<file path="src/rtl/scan_test_if.sv">
// Handshake and scan-port bundle between a scan test controller and its user/chain.
interface scan_test_if #(parameter int CHAIN_LEN = 4);
   logic                 start;
   logic [CHAIN_LEN-1:0] pattern;
   logic [CHAIN_LEN-1:0] expected;
   logic                 scan_out;
   logic                 scan_en;
   logic                 scan_in;
   logic                 busy;
   logic                 done;
   logic                 pass;
   logic [CHAIN_LEN-1:0] captured;
   logic [CHAIN_LEN-1:0] fail_mask;

   modport master (output start, pattern, expected, scan_out,
                   input  scan_en, scan_in, busy, done, pass, captured, fail_mask);
   modport slave  (input  start, pattern, expected, scan_out,
                   output scan_en, scan_in, busy, done, pass, captured, fail_mask);
endinterface

</file>
<file path="src/rtl/scan_test_controller.sv">
// Runs one scan pattern: shift in, one capture cycle, shift out, compare against expected.
//
// state       | meaning
// S_IDLE      | waiting for start, scan outputs low
// S_SHIFT_IN  | CHAIN_LEN cycles loading pattern MSB first
// S_CAPTURE   | one functional cycle, chain loads next-state
// S_SHIFT_OUT | CHAIN_LEN cycles unloading the chain
// S_DONE      | one cycle result pulse, start accepted back-to-back
module scan_test_controller #(
   parameter int CHAIN_LEN = 4
) (
   input  logic        clk,
   input  logic        reset,
   scan_test_if.slave  bus
);
   localparam int CW = $clog2(CHAIN_LEN + 1);
   localparam logic [CW-1:0] LAST = CW'(CHAIN_LEN - 1);

   localparam logic [2:0] S_IDLE      = 3'd0;
   localparam logic [2:0] S_SHIFT_IN  = 3'd1;
   localparam logic [2:0] S_CAPTURE   = 3'd2;
   localparam logic [2:0] S_SHIFT_OUT = 3'd3;
   localparam logic [2:0] S_DONE      = 3'd4;

   logic [2:0]           state_q, state_d;
   logic [CW-1:0]        cnt_q, cnt_d;
   logic [CHAIN_LEN-1:0] pat_q, pat_d;
   logic [CHAIN_LEN-1:0] exp_q, exp_d;
   logic [CHAIN_LEN-1:0] sh_q, sh_d;
   logic                 scan_en_q, scan_en_d;
   logic                 scan_in_q, scan_in_d;
   logic                 busy_q, busy_d;
   logic                 done_q, done_d;
   logic                 pass_q, pass_d;
   logic [CHAIN_LEN-1:0] captured_q, captured_d;
   logic [CHAIN_LEN-1:0] fail_mask_q, fail_mask_d;
   logic [CHAIN_LEN-1:0] cap_next;

   always_comb begin
      state_d     = state_q;
      cnt_d       = cnt_q;
      pat_d       = pat_q;
      exp_d       = exp_q;
      sh_d        = sh_q;
      scan_en_d   = scan_en_q;
      scan_in_d   = scan_in_q;
      busy_d      = busy_q;
      done_d      = 1'b0;
      pass_d      = pass_q;
      captured_d  = captured_q;
      fail_mask_d = fail_mask_q;
      // first unloaded bit ends up in the MSB after CHAIN_LEN shifts
      cap_next    = {sh_q[CHAIN_LEN-2:0], bus.scan_out};

      case (state_q)
         S_IDLE, S_DONE: begin
            if (bus.start) begin
               state_d   = S_SHIFT_IN;
               cnt_d     = '0;
               pat_d     = bus.pattern << 1;
               exp_d     = bus.expected;
               scan_en_d = 1'b1;
               scan_in_d = bus.pattern[CHAIN_LEN-1];
               busy_d    = 1'b1;
            end else begin
               state_d   = S_IDLE;
               scan_en_d = 1'b0;
               scan_in_d = 1'b0;
               busy_d    = 1'b0;
            end
         end
         S_SHIFT_IN: begin
            if (cnt_q == LAST) begin
               state_d   = S_CAPTURE;
               cnt_d     = '0;
               scan_en_d = 1'b0;
               scan_in_d = 1'b0;
            end else begin
               cnt_d     = cnt_q + CW'(1);
               scan_in_d = pat_q[CHAIN_LEN-1];
               pat_d     = pat_q << 1;
            end
         end
         S_CAPTURE: begin
            state_d   = S_SHIFT_OUT;
            cnt_d     = '0;
            scan_en_d = 1'b1;
            scan_in_d = 1'b0;
         end
         S_SHIFT_OUT: begin
            sh_d = cap_next;
            if (cnt_q == LAST) begin
               state_d     = S_DONE;
               cnt_d       = '0;
               scan_en_d   = 1'b0;
               busy_d      = 1'b0;
               done_d      = 1'b1;
               captured_d  = cap_next;
               fail_mask_d = cap_next ^ exp_q;
               pass_d      = (cap_next == exp_q);
            end else begin
               cnt_d = cnt_q + CW'(1);
            end
         end
         default: begin
            state_d   = S_IDLE;
            scan_en_d = 1'b0;
            scan_in_d = 1'b0;
            busy_d    = 1'b0;
         end
      endcase
   end

   always_ff @(posedge clk or posedge reset) begin
      if (reset) begin
         state_q     <= S_IDLE;
         cnt_q       <= '0;
         pat_q       <= '0;
         exp_q       <= '0;
         sh_q        <= '0;
         scan_en_q   <= 1'b0;
         scan_in_q   <= 1'b0;
         busy_q      <= 1'b0;
         done_q      <= 1'b0;
         pass_q      <= 1'b0;
         captured_q  <= '0;
         fail_mask_q <= '0;
      end else begin
         state_q     <= state_d;
         cnt_q       <= cnt_d;
         pat_q       <= pat_d;
         exp_q       <= exp_d;
         sh_q        <= sh_d;
         scan_en_q   <= scan_en_d;
         scan_in_q   <= scan_in_d;
         busy_q      <= busy_d;
         done_q      <= done_d;
         pass_q      <= pass_d;
         captured_q  <= captured_d;
         fail_mask_q <= fail_mask_d;
      end
   end

   assign bus.scan_en   = scan_en_q;
   assign bus.scan_in   = scan_in_q;
   assign bus.busy      = busy_q;
   assign bus.done      = done_q;
   assign bus.pass      = pass_q;
   assign bus.captured  = captured_q;
   assign bus.fail_mask = fail_mask_q;
endmodule

</file>
<file path="src/flat_wrapper.sv">
// flat-port wrapper written by rule: the top's interface ports become plain ports
module scan_test_controller_flat 
#(
   parameter int CHAIN_LEN = 4
)
  (clk, reset, bus_start, bus_pattern, bus_expected, bus_scan_out, bus_scan_en, bus_scan_in, bus_busy, bus_done, bus_pass, bus_captured, bus_fail_mask);
  scan_test_if #(.CHAIN_LEN(CHAIN_LEN)) bus_i ();
  input  logic clk;
  input  logic reset;
  input wire logic [$bits(bus_i.start)-1:0] bus_start;
  input wire logic [$bits(bus_i.pattern)-1:0] bus_pattern;
  input wire logic [$bits(bus_i.expected)-1:0] bus_expected;
  input wire logic [$bits(bus_i.scan_out)-1:0] bus_scan_out;
  output wire logic [$bits(bus_i.scan_en)-1:0] bus_scan_en;
  output wire logic [$bits(bus_i.scan_in)-1:0] bus_scan_in;
  output wire logic [$bits(bus_i.busy)-1:0] bus_busy;
  output wire logic [$bits(bus_i.done)-1:0] bus_done;
  output wire logic [$bits(bus_i.pass)-1:0] bus_pass;
  output wire logic [$bits(bus_i.captured)-1:0] bus_captured;
  output wire logic [$bits(bus_i.fail_mask)-1:0] bus_fail_mask;
  assign bus_i.start = bus_start;
  assign bus_i.pattern = bus_pattern;
  assign bus_i.expected = bus_expected;
  assign bus_i.scan_out = bus_scan_out;
  assign bus_scan_en = bus_i.scan_en;
  assign bus_scan_in = bus_i.scan_in;
  assign bus_busy = bus_i.busy;
  assign bus_done = bus_i.done;
  assign bus_pass = bus_i.pass;
  assign bus_captured = bus_i.captured;
  assign bus_fail_mask = bus_i.fail_mask;
  scan_test_controller #(.CHAIN_LEN(CHAIN_LEN)) u_core (.clk(clk), .reset(reset), .bus(bus_i));
endmodule
</file>
<file path="config.mk">
export PLATFORM = ihp-sg13g2
export DESIGN_NAME = scan_test_controller_flat
export DESIGN_NICKNAME = d
export VERILOG_FILES = /design/src/rtl/scan_test_if.sv /design/src/rtl/scan_test_controller.sv /design/src/flat_wrapper.sv
export SDC_FILE = /design/constraint.sdc
export NUM_CORES = 1
export LEC_CHECK = 0
export ABC_AREA = 1
export BUFFER_PORTS_ARGS = -buffer_cell sg13g2_buf_4
export CORE_MARGIN = 20
export CORE_UTILIZATION = 48
export DETAILED_ROUTE_END_ITERATION = 16
export GPL_TIMING_DRIVEN = 1
export PLACE_DENSITY = 0.8
export SLEW_MARGIN = 20
export SYNTH_ARGS = -nofsm -noshare
export SYNTH_HDL_FRONTEND = slang
export SYNTH_SLANG_ARGS = --single-unit
</file>
<file path="constraint.sdc">
create_clock -name clk -period 1.1 [get_ports clk]
set_clock_uncertainty 0.15 [all_clocks]
set_input_delay 0.055 -clock clk [delete_from_list [all_inputs] [get_ports clk]]
set_output_delay 0.055 -clock clk [all_outputs]
set_load 0.1 [all_outputs]
</file>
# Word-level counts from Yosys, hierarchy flattened
# Cells that the tools add are included.
# Widths: inputs -> output; s select.
totals:
  register_bits: 30
  latchBits: 0
  mem_bits_rw: 0
  mem_bits_ro: 0
  in_bits: 12
  output_inout_bits: 13
  word_cells: 57
  n_memories: 0
op_classes:
  addsub: 1
  multipliers: 0
  div: 0
  order_cmp: 0
  n_eq_ne: 11
  shift: 0
  muxes: 19
  bitwise: 2
  n_reduce_logical: 12
ops:
  columns: ["cell", "n"]
  rows:
  - ["$mux 3", 4]
  - ["$pmux 3 s4", 1]
  - ["$reduce_and 2->1", 5]
  - ["$eq 3x2->1 const B", 3]
  - ["$pmux 1 s3", 3]
  - ["$pmux 3 s3", 1]
  - ["$mux 4", 2]
  - ["$pmux 4 s2", 1]
  - ["$mux 1", 7]
  - ["$ne 2x1->1 const B", 3]
  - ["$reduce_or 2->1", 3]
  - ["$eq 4x4->1", 1]
  - ["$ne 2x2->1 const B", 2]
  - ["$xor 4x4->4", 1]
  - ["$add 3x1->3 const B", 1]
  - ["$eq 3x1->1 const B", 1]
  - ["$eq 3x3->1 const B", 1]
  - ["$logic_not 3->1", 1]
  - ["$reduce_and 3->1", 1]
  - ["$reduce_bool 3->1", 1]
  - ["$reduce_bool 2->1", 1]
  - ["$not 1->1", 1]

# Longest topological paths before layout
# Gate-level depths: netlist (run 1).
depth:
  word_depth: 4
  depth_mapped: 7
  depth_no_buf: 7

# Worst setup path before layout (run 1)
# Ideal clock, no wire load.
synth_path:
  path_kind: "register to register"
  start: "register u_core.bus.scan_en (netlist name)"
  end: "register u_core.fail_mask_q[2], in the netlist u_core.bus.fail_mask[2]"
  t_arrival_ns: 1.082
  t_required_ns: 0.822
  setup_slack_ns: -0.259
  stages_incl_launch_ff: 6
  n_path_buf: 1
  synth_period_minus_slack_ns: 1.359
  path_cell_list: "dfrbpq_1 > nand2_2 > nor2_2 > nand2_2 > buf_4 > o21ai_1"
synth_rtl:
  columns: ["element", "line_no", "text"]
  rows:
  - ["end signal: assignment", "scan_test_controller.sv:140", "fail_mask_q <= fail_mask_d;"]
  - ["end: declaration", "scan_test_controller.sv:36", "logic [CHAIN_LEN-1:0] fail_mask_q, fail_mask_d;"]

# Worst setup path in the final report (run 1)
layout_path:
  start: "register u_core.cnt_q[0]"
  end: "register u_core.pat_q[1]"
layout_between:
  elab_chain_len: 3
layout_rtl:
  columns: ["element", "line_no", "text"]
  rows:
  - ["start: declaration", "scan_test_controller.sv:26", "logic [CW-1:0] cnt_q, cnt_d;"]
  - ["start signal: assignment", "scan_test_controller.sv:130", "cnt_q <= cnt_d;"]
  - ["$eq 3x2->1", "scan_test_controller.sv:73", "if (cnt_q == LAST) begin"]
  - ["$ne 2x2->1 (no line)", null, null]
  - ["$reduce_and 3->1 (no line)", null, null]
  - ["end signal: assignment", "scan_test_controller.sv:131", "pat_q <= pat_d;"]
  - ["end: declaration", "scan_test_controller.sv:27", "logic [CHAIN_LEN-1:0] pat_q, pat_d;"]
# Every way passes these cells.
# A chain may end at the register's enable or synchronous reset.

==> flow_summary_export.csv, run 1 <==
group,metric,value,unit
synthesis,yosys.area.top_type_share,61.3,%
setup_path,crit_required,1040,ps
floorplan,dieArea,11700,sq um
route,routed_via_density,5.44,
setup_path,crit_path_start_kind,"flip-flop",
synthesis,yosysMostFrequentCell,"nand2_1",
power_and_ir_drop,ir_drop,7760,uV
global_routing,grt_pass1_vias,998,
timing,hold_viol,0,
timing,max_freq,0.946,GHz
clock_network,cts_tree,"built",
synthesis,syn_area_per_cell,17.4,sq um
timing,setup_viol,0,
global_routing,grt_overflow,0,
run_status,outcome,"finished clean",
clock_network,insertion_delay,210,ps
route,vias,1012,
setup_path,reg2reg_to,"u_core.pat_q[1]$_DFFE_PP0P_",
synthesis,yosysUniqueCellTypes,19,
floorplan,ioPinCount,25,
floorplan,coreArea,4350,sq um
global_routing,grt_pass1_wl,6310,um
global_routing,antenna_found_initial,0,
route,ant_nets,0,
synthesis,synth_comb_area_leader,"simple AND/OR/NAND/NOR gates",
synthesis,synth_area_leader_cell,"dfrbpq_1",
global_routing,grt_max_degree,9,
synthesis,synth_compound_area_share,6.48,%
power_and_ir_drop,pwr_density_cell,1440,nW/um^2
clock_network,clockBufferDepth,2,
synthesis,synthCells,129,
worst_hold_path,hp-start,"u_core.bus.fail_mask[0]$_DFFE_PP0P_",
placement,portBuffers,24,
placement,routabilityCongestion,0.527,
global_routing,grt.total_usage,4.93,%
floorplan,initial_utilization,51.5,%
timing,relSlewSlack,91.2,%
route,wl_per_cell,21.5,um
setup_path,rr_startpoint,"u_core.cnt_q[0]$_DFFE_PP0P_",
synthesis,synthTopCellsByArea,"dfrbpq_1 (61%), nand2_1 (12%), o21ai_1 (4.5%), mux2_1 (3.2%), inv_1 (3.2%)",
setup_path,end_kind,"flip-flop",
timing,min_period_over_period,96.1,%
clock_network,clock-root-buffer,"buf_2",
floorplan,num_rows,17,
route,drt_pass1_iterations,4,
placement,dp_slack,71.8,ps
setup_path,worstPathArrival,1000,ps
synthesis,yosysSeqAreaShare,61.3,%
clock_network,cts-htree-levels,2,
timing,drv_slew,0,
timing,drv_fanout,0,
synthesis,syn-num-nets,141,
worst_hold_path,hold_path.class,"flip-flop to flip-flop",
setup_path,startpoint,"u_core.cnt_q[0]$_DFFE_PP0P_",
synthesis,synthMuxAreaShare,3.24,%
layout,area.growth.synth_to_final,32.7,%
floorplan,tap_cells,0,
synthesis,synth-seq-cells,28,
floorplan,dieWidth,108,um
route,post-route-drc-count,0,
clock_network,clock_sinks,28,
setup_path,path_class,"flip-flop to flip-flop",
synthesis,yosys-top-cells-count,"nand2_1 (36), dfrbpq_1 (28), inv_1 (13), o21ai_1 (11)",
route,drt-initial-drc-count,51,
layout,instances_no_fill,186,
placement,dpl.hpwl,3000,um
floorplan,die_h,108,um
synthesis,yosys.area_share.xor_xnor,2.59,%
layout,drive_gt1_share,23.1,%
power_and_ir_drop,total_leakage_power,0.107,uW
synthesis,synth-main-ff-cell,"dfrbpq_1",
layout,nets,197,
timing,fin_crit,1060,ps
synthesis,yosysWarnings,1,
route,routed_wl,4000,um
layout,diodes,0,
synthesis,syn-cell-area,2240,sq um
placement,place_inst,162,
worst_hold_path,min_to,"u_core.bus.fail_mask[0]$_DFFE_PP0P_",
job,drv_cap,0,
worst_hold_path,min_path_cells,2,
setup_path,worst_r2r_path_depth,6,
clock_network,clk_pin_slew,90,ps
setup_path,crit_fanout,5,
timing,worstMarginPinSlew,221,ps
clock_network,cts_buffers,5,
timing,setup_ws,42.8,ps
setup_path,reg2reg_slack,40,ps
synthesis,synthSimpleGateAreaFrac,22.2,%
[through the flow]
step	hold slack, ps	TNS, ps	util [%]	total power (uW)	cell area, sq um
after floorplan	4.39	-613	-	3420	2250
after global placement	85.5	0	61.4	3860	2670
after detailed placement	91.2	0	61.4	3900	2670
after CTS	158	0	67.0	4260	2920
after global routing	174	-100	68.3	4510	2970
final	154	0	68.3	4280	2970
[worst max path at each step]
stage	endpoint	slack, ps	cells after the start
floorplan	u_core.bus.fail_mask[2]$_DFFE_PP0P_	-70	5
global placement	u_core.pat_q[2]$_DFFE_PP0P_	100	6
detailed placement	u_core.pat_q[2]$_DFFE_PP0P_	70	6
CTS	u_core.pat_q[2]$_DFFE_PP0P_	20	6
global route	u_core.pat_q[1]$_DFFE_PP0P_	-50	6
finish	u_core.pat_q[1]$_DFFE_PP0P_	40	6
[cell families after synthesis]
logic type / count (synthesis)
buf+inv: 15
compound gates: 16
flops: 28
mux: 4
xor+xnor: 4
simple gates: 62
[critical path, cell delays in order, from the launching register on]
cell and delay (ps):
dfrbpq_1 210, buf_2 90, nand3_1 170, nand2_2 100
buf_1 90, nand3_1 80, nand2_1 50
[routing by layer]
layer / vias up / part of all wire [%] / wire [um] / global-route usage (%)
Metal1: 543 / - / - / -
Metal2: 441 / 56 / 2230 / 13.2
Metal3: 28 / 41 / 1650 / 7.32
Metal4: 0 / 2.9 / 117 / 0
Metal5: - / 0 / 0 / 0
[report_power, final]
part,total (uW),switching (uW),internal (uW)
Sequential,2170,196,1970
Combinational,1780,1170,616
Clock,330,208,122
Total,4280,1570,2710
[flip-flops by register name (all words and copies together), names as in the netlist, 2 cells and up]
register,count
u_core.bus.captured,4
u_core.pat_q,3
u_core.bus.fail_mask,4
u_core.cnt_q,3
u_core.state_q,2
u_core.exp_q,4
u_core.sh_q,3
[layout make-up]
cell class                      instances  area [sq um]
Multi-Input combinational cell         86           795
Sequential cell                        28          1380
Inverter                               13          70.8
Fill cell                             213          1380
Clock buffer                            8          67.1
Timing Repair Buffer                   51           662
[repair_timing]
item / 4_1_cts / 5_1_grt
endpoints found under the hold margin: 15 / 0
endpoints found under the setup margin: 0 / 19
hold buffers: 11 / 0
gates resized for setup: 0 / 6
setup buffers: 0 / 5
[cells in the final DEF, fill, tap and decap left out, drive strengths merged]
cell type / instances
a21oi: 5
o21ai: 11
and3: 1
buf: 48
nand3: 7
nor2: 8
inv: 13
dlygate4sd3: 11
nand2b: 3
nand3b: 1
dfrbpq: 28
mux2: 4
nor3: 3
xor2: 1
nor2b: 1
nand2: 38
xnor2: 3
Note: power is estimated with default switching activity, not from simulation.
==> run 2: changes to the inputs <==
Settings changed: SETUP_SLACK_MARGIN set to 0.4.
==> run 2 against run 1 <==
Compared with the run above:
- critical path depth fell by 1
- highest routed layer unchanged
- first-iteration DRC count rose by 55%
- critical endpoint is now u_core.bus.fail_mask[3]$_DFFE_PP0P_
- flip-flop and latch count did not move
- largest power group is now combinational cells
- non-clock buffer count rose by 24
- the flow now finishes with violations (hold timing)
- routed wire length rose by 16%
- core utilization rose by 13 points
- critical path type unchanged
- sequential share of layout area fell by 6.8 points
- fmax rose by 4.5%
- clock power barely moved
- combinational power rose by 38%
==> flow_summary_export.csv, run 2 (synthesis gave the netlist of run 1 again) <==
group,metric,value,unit
layout,final_common_cell,"buf_1",
job,drv_cap,0,
floorplan,die_h,108,um
layout,diodes,0,
global_routing,grt_pass1_wl,6990,um
route,routed_wl,4650,um
setup_path,path_class,"flip-flop to flip-flop",
timing,hold_viol,1,
timing,relSlewSlack,93.1,%
setup_path,path_cells,"nand2_2, nor2_2, nand2_2, buf_8, o21ai_1",
power_and_ir_drop,pwr_density_cell,1420,nW/um^2
layout,area.growth.synth_to_final,58.2,%
timing,worstMarginPinSlew,172,ps
timing,fin_setup_tns,0,ps
route,ant_nets,0,
route,drt_pass1_iterations,4,
global_routing,antenna_found_initial,0,
timing,setup_viol,0,
floorplan,ioPinCount,25,
global_routing,grt_overflow,0,
run_status,violations,"hold timing",
route,routed_via_density,5.49,
placement,routabilityCongestion,0.505,
clock_network,cts_tree,"built",
layout,final_cell_mix,"buf_1 (31), nand2_1 (27), dfrbpq_2 (16)",
timing,drv_fanout,0,
layout,finish.utilization,81.4,%
clock_network,clock-root-buffer,"buf_2",
setup_path,crit_top_cell,"nand2_2",
route,drt-initial-drc-count,79,
route,vias,1152,
floorplan,initial_utilization,51.5,%
placement,dpl.hpwl,2960,um
clock_network,clk_pin_slew,80,ps
placement,portBuffers,24,
setup_path,end_kind,"flip-flop",
clock_network,clock_sinks,28,
clock_network,clockBufferDepth,2,
timing,min_period_over_period,92.0,%
clock_network,insertion_delay,220,ps
clock_network,cts_buffers,5,
setup_path,crit_path_start_kind,"flip-flop",
worst_hold_path,hold_path.class,"primary input to flip-flop",
setup_path,max_stage_delay,240,ps
global_routing,grt.total_usage,5.39,%
floorplan,tap_cells,0,
timing,rsz0062_at_grt,"yes",
floorplan,dieArea,11700,sq um
setup_path,crit_required,1040,ps
timing,max_freq,0.988,GHz
route,wl_per_cell,22.2,um
route,post-route-drc-count,0,
floorplan,dieWidth,108,um
floorplan,coreArea,4350,sq um
layout,drive_gt1_share,39.0,%
power_and_ir_drop,ir_drop,12100,uV
timing,fin_crit,1010,ps
timing,whs,-26.4,ps
global_routing,grt_max_degree,9,
floorplan,num_rows,17,
layout,nets,221,
run_status,outcome,"complete, but fails checks",
global_routing,grt_pass1_vias,1151,
power_and_ir_drop,total_leakage_power,0.0919,uW
setup_path,worstPathArrival,950,ps
clock_network,cts-htree-levels,2,
setup_path,crit_fanout,8,
setup_path,crit_slowest_cell,"dfrbpq_2",
timing,drv_slew,0,
-- run 2: cell count changes in the layout (fill, tap and decap cells not counted), sizes merged --
cell / previous run / this run
buf: 48 / 73
dlygate4sd3: 11 / 10
-- run 2: area by class of cell --
class	count	area, sq um
sequential	28	1400
timing repair buffer	75	1150
clock buffer	8	67.1
multi-input combinational	86	840
inverter	13	87.1
fill	147	807
-- run 2: final timing paths --
path                                                     start                                   to  slack (ps)  cells past startpoint
worst min-delay path                                 bus_start          u_core.bus.busy$_DFFE_PP0P_         -30                      4
worst min register to register     u_core.pat_q[3]$_DFFE_PP0P_          u_core.pat_q[3]$_DFFE_PP0P_         170                      2
worst max-delay path            u_core.bus.scan_en$_DFFE_PP0P_  u_core.bus.fail_mask[3]$_DFFE_PP0P_          90                      5
worst max register to register  u_core.bus.scan_en$_DFFE_PP0P_  u_core.bus.fail_mask[3]$_DFFE_PP0P_          90                      5
min in group asynchronous                                reset       u_core.bus.scan_in$_DFFE_PP0N_          30                      3
max in group asynchronous                                reset          u_core.exp_q[2]$_DFFE_PP0P_         410                      3
-- run 2: per-layer routing --
metal	track usage (%)	wire length [um]
Metal2	14.6	2570
Metal3	7.83	1790
Metal4	0	298
Metal5	0	0
-- run 2: through the flow --
stage | cells | cell area [sq um] | power [uW] | worst slack, ps | hold slack [ps]
6_report | 210 | 3540 | 5030 | 88.0 | -26.4
5_1_grt | 210 | 3540 | 5260 | 43.0 | -38.0
4_1_cts | 195 | 3260 | 4710 | 168 | -79.7
3_5_place_dp | 162 | 2660 | 3890 | 13.0 | 91.2
3_3_place_gp | 162 | 2660 | 3840 | 83.0 | 77.6
2_1_floorplan | 129 | 2250 | 3420 | -74.3 | 4.39
-- run 2: worst max-delay path: cells and delay by family (launching register included) --
family                 cells  cell delay (ps)
DFF                        1              240
and+or+nand+nor            3              290
buffers and inverters      1              120
AOI/OAI and AO/OA          1               90
-- run 2: repair_timing --
| action | CTS | global route |
|---|---|---|
| hold endpoints to repair | 15 | 3 |
| pin swaps | 9 | 5 |
| cloned | 0 | 0 |
| gates resized for setup | 56 | 18 |
| endpoints found under the setup margin | 41 | 41 |
| hold buffers | 8 | 2 |
| setup buffers | 17 | 13 |
-- run 2: report_power, final --
part / switching (uW) / internal, uW / total (uW)
clock: 206 / 122 / 328
sequential: 241 / 2010 / 2260
combinational: 1310 / 1140 / 2450
==> run 3: changes to the inputs <==
Settings changed: PLACE_DENSITY 0.8 to 0.84.
==> run 3 against run 2 <==
Compared with the run above:
- the flow still finishes with violations (hold timing)
- non-clock buffer count decreased by 4
- flip-flop and latch count is the same
- worst hold slack worse by 45 ps
- cell area is 4.4% lower
- via count shrank 2.3%
- core utilization is 3.6 points lower
- worst setup slack better by 25 ps
- sequential power hardly changed
- first-iteration DRC count increased by 1.3%
- count of clock-buffer cells in the layout unchanged
- critical endpoint unchanged
==> flow_summary_export.csv, run 3 (synthesis gave the netlist of run 1 again) <==
group,metric,value,unit
run_status,outcome,"complete, but fails checks",
run_status,violations,"hold timing",
power_and_ir_drop,total_leakage_power,0.0957,uW
global_routing,grtUsagemetal2,17.4,%
timing,max_freq,1.01,GHz
floorplan,initial_utilization,51.5,%
setup_path,worstPathArrival,930,ps
setup_path,crit_required,1040,ps
route,metal3_length,1720,um
timing,fin_crit,987,ps
floorplan,die_h,108,um
setup_path,path_class,"flip-flop to flip-flop",
power_and_ir_drop,power,4920,uW
setup_path,crit_family,"simple AND/OR/NAND/NOR gates",
timing,hold_viol,2,
clock_network,cts-htree-levels,2,
setup_path,crit_slowest_cell,"dfrbpq_2",
setup_path,startpoint,"u_core.cnt_q[0]$_DFFE_PP0P_",
power_and_ir_drop,p_sw_share,35.7,%
clock_network,clockBufferDepth,2,
setup_path,rr_startpoint,"u_core.cnt_q[0]$_DFFE_PP0P_",
timing,relSlewSlack,92.2,%
global_routing,grt_max_degree,9,
clock_network,insertion_delay,220,ps
placement,dpl-instance-area,2670,sq um
setup_path,crit_fanout,8,
route,wl_per_cell,22.9,um
timing,whs,-71.4,ps
placement,routabilityCongestion,0.517,
timing,setup_ws,113,ps
timing,min_period_over_period,89.7,%
floorplan,tap_cells,0,
clock_network,cts_buffers,5,
floorplan,dieWidth,108,um
placement,dp_slack,41.8,ps
setup_path,reg2reg_slack,110,ps
timing,drv_fanout,0,
layout,final_cell_mix,"buf_1 (31), nand2_1 (23), buf_8 (17)",
floorplan,dieArea,11700,sq um
route,drt-initial-drc-count,80,
job,drv_cap,0,
global_routing,antenna_found_initial,0,
global_routing,grt_pass1_wl,7350,um
global_routing,grt_use_metal3,7.02,%
setup_path,crit_top_cell,"nand2_2",
clock_network,clock-root-buffer,"buf_2",
power_and_ir_drop,p_clk_share,6.7,%
clock_network,cts_tree,"built",
layout,instances_no_fill,206,
power_and_ir_drop,p_switching,1750,uW
global_routing,grt_overflow,0,
global_routing,gr-usage-metal4,0,%
timing,rsz0062_at_grt,"yes",
floorplan,num_rows,17,
clock_network,clock_sinks,28,
floorplan,coreArea,4350,sq um
global_routing,grt_pass1_vias,1079,
timing,drv_slew,0,
clock_network,clk_pin_slew,80,ps
layout,finalInstanceArea,3390,sq um
route,wl_metal4,244,um
power_and_ir_drop,pwr_density_cell,1450,nW/um^2
setup_path,path_cells,"nand2_2, nor2_2, nand2_2, buf_8, o21ai_1",
setup_path,crit_path_start_kind,"flip-flop",
layout,nets,217,
route,post-route-drc-count,0,
power_and_ir_drop,p_comb_share,47.6,%
layout,drive_gt1_share,39.3,%
route,wl_metal2,2750,um
global_routing,grt.busiest_layer,"Metal2",
route,drt_pass1_iterations,4,
placement,place_inst,163,
route,vias,1125,
worst_hold_path,hp-start,"bus_pattern[1]",
layout,final_common_cell,"buf_1",
floorplan,ioPinCount,25,
worst_hold_path,hold_path.class,"primary input to flip-flop",
clock_network,cts_hold_buf,8,
power_and_ir_drop,pwr-share-seq,45.7,%
layout,diodes,0,
layout,area.growth.synth_to_final,51.2,%
setup_path,critPathBufInv,1,
route,ant_nets,0,
global_routing,grt.total_usage,5.75,%
timing,setup_viol,0,
placement,dpl.hpwl,2990,um
power_and_ir_drop,ir_drop,15000,uV
route,routed_via_density,5.46,
route,routed_wl,4720,um
placement,portBuffers,24,
timing,worstMarginPinSlew,196,ps
setup_path,end_kind,"flip-flop",
power_and_ir_drop,power.internal,3160,uW
setup_path,max_stage_delay,220,ps
-- run 3: worst min-delay path, cell delays in order --
cell     delay, ps
buf_4           60
nand2_1         40
nand2_1         50
nand2_1         30
nand2_1         40
-- run 3: per-layer routing --
layer | up-vias | share of wire [%]
Metal3 | 44 | 36
Metal4 | 0 | 5.2
Metal2 | 493 | 58
Metal5 | - | 0
Metal1 | 588 | -
-- run 3: through the flow --
step | util [%] | TNS (ps)
finish | 77.8 | 0
detailed placement | 61.4 | 0
floorplan | - | -613
global route | 77.8 | 0
CTS | 76.7 | 0
global placement | 61.4 | 0
-- run 3: area by class of cell --
type | instances | area [sq um]
clock buffers | 8 | 67.1
fillers | 166 | 963
inverters | 13 | 79.8
multi-input cells | 86 | 838
flip-flops and latches | 28 | 1400
repair buffers | 71 | 1000
-- run 3: what timing repair did --
item	in CTS	in global routing
pin swaps	8	7
setup endpoints to repair	41	41
hold endpoints to repair	13	3
gates resized for setup	54	10
gates cloned	0	0
setup buffers	25	2
-- run 3: final timing paths --
check	endpoint	cells after the start
max	u_core.bus.fail_mask[3]$_DFFE_PP0P_	5
min in group asynchronous	u_core.bus.captured[1]$_DFFE_PP0P_	3
min	u_core.pat_q[2]$_DFFE_PP0P_	5
max reg2reg	u_core.bus.fail_mask[3]$_DFFE_PP0P_	5
max in group asynchronous	u_core.sh_q[0]$_DFFE_PP0P_	3
min reg2reg	u_core.cnt_q[2]$_DFFE_PP0P_	2
-- run 3: power by group through the flow --
stage	clock network, uW	logic (uW)	registers (uW)
2_1_floorplan	0	634	2790
3_3_place_gp	0	1660	2180
3_5_place_dp	0	1700	2190
4_1_cts	336	2250	2230
5_1_grt	375	2490	2270
6_report	329	2340	2250
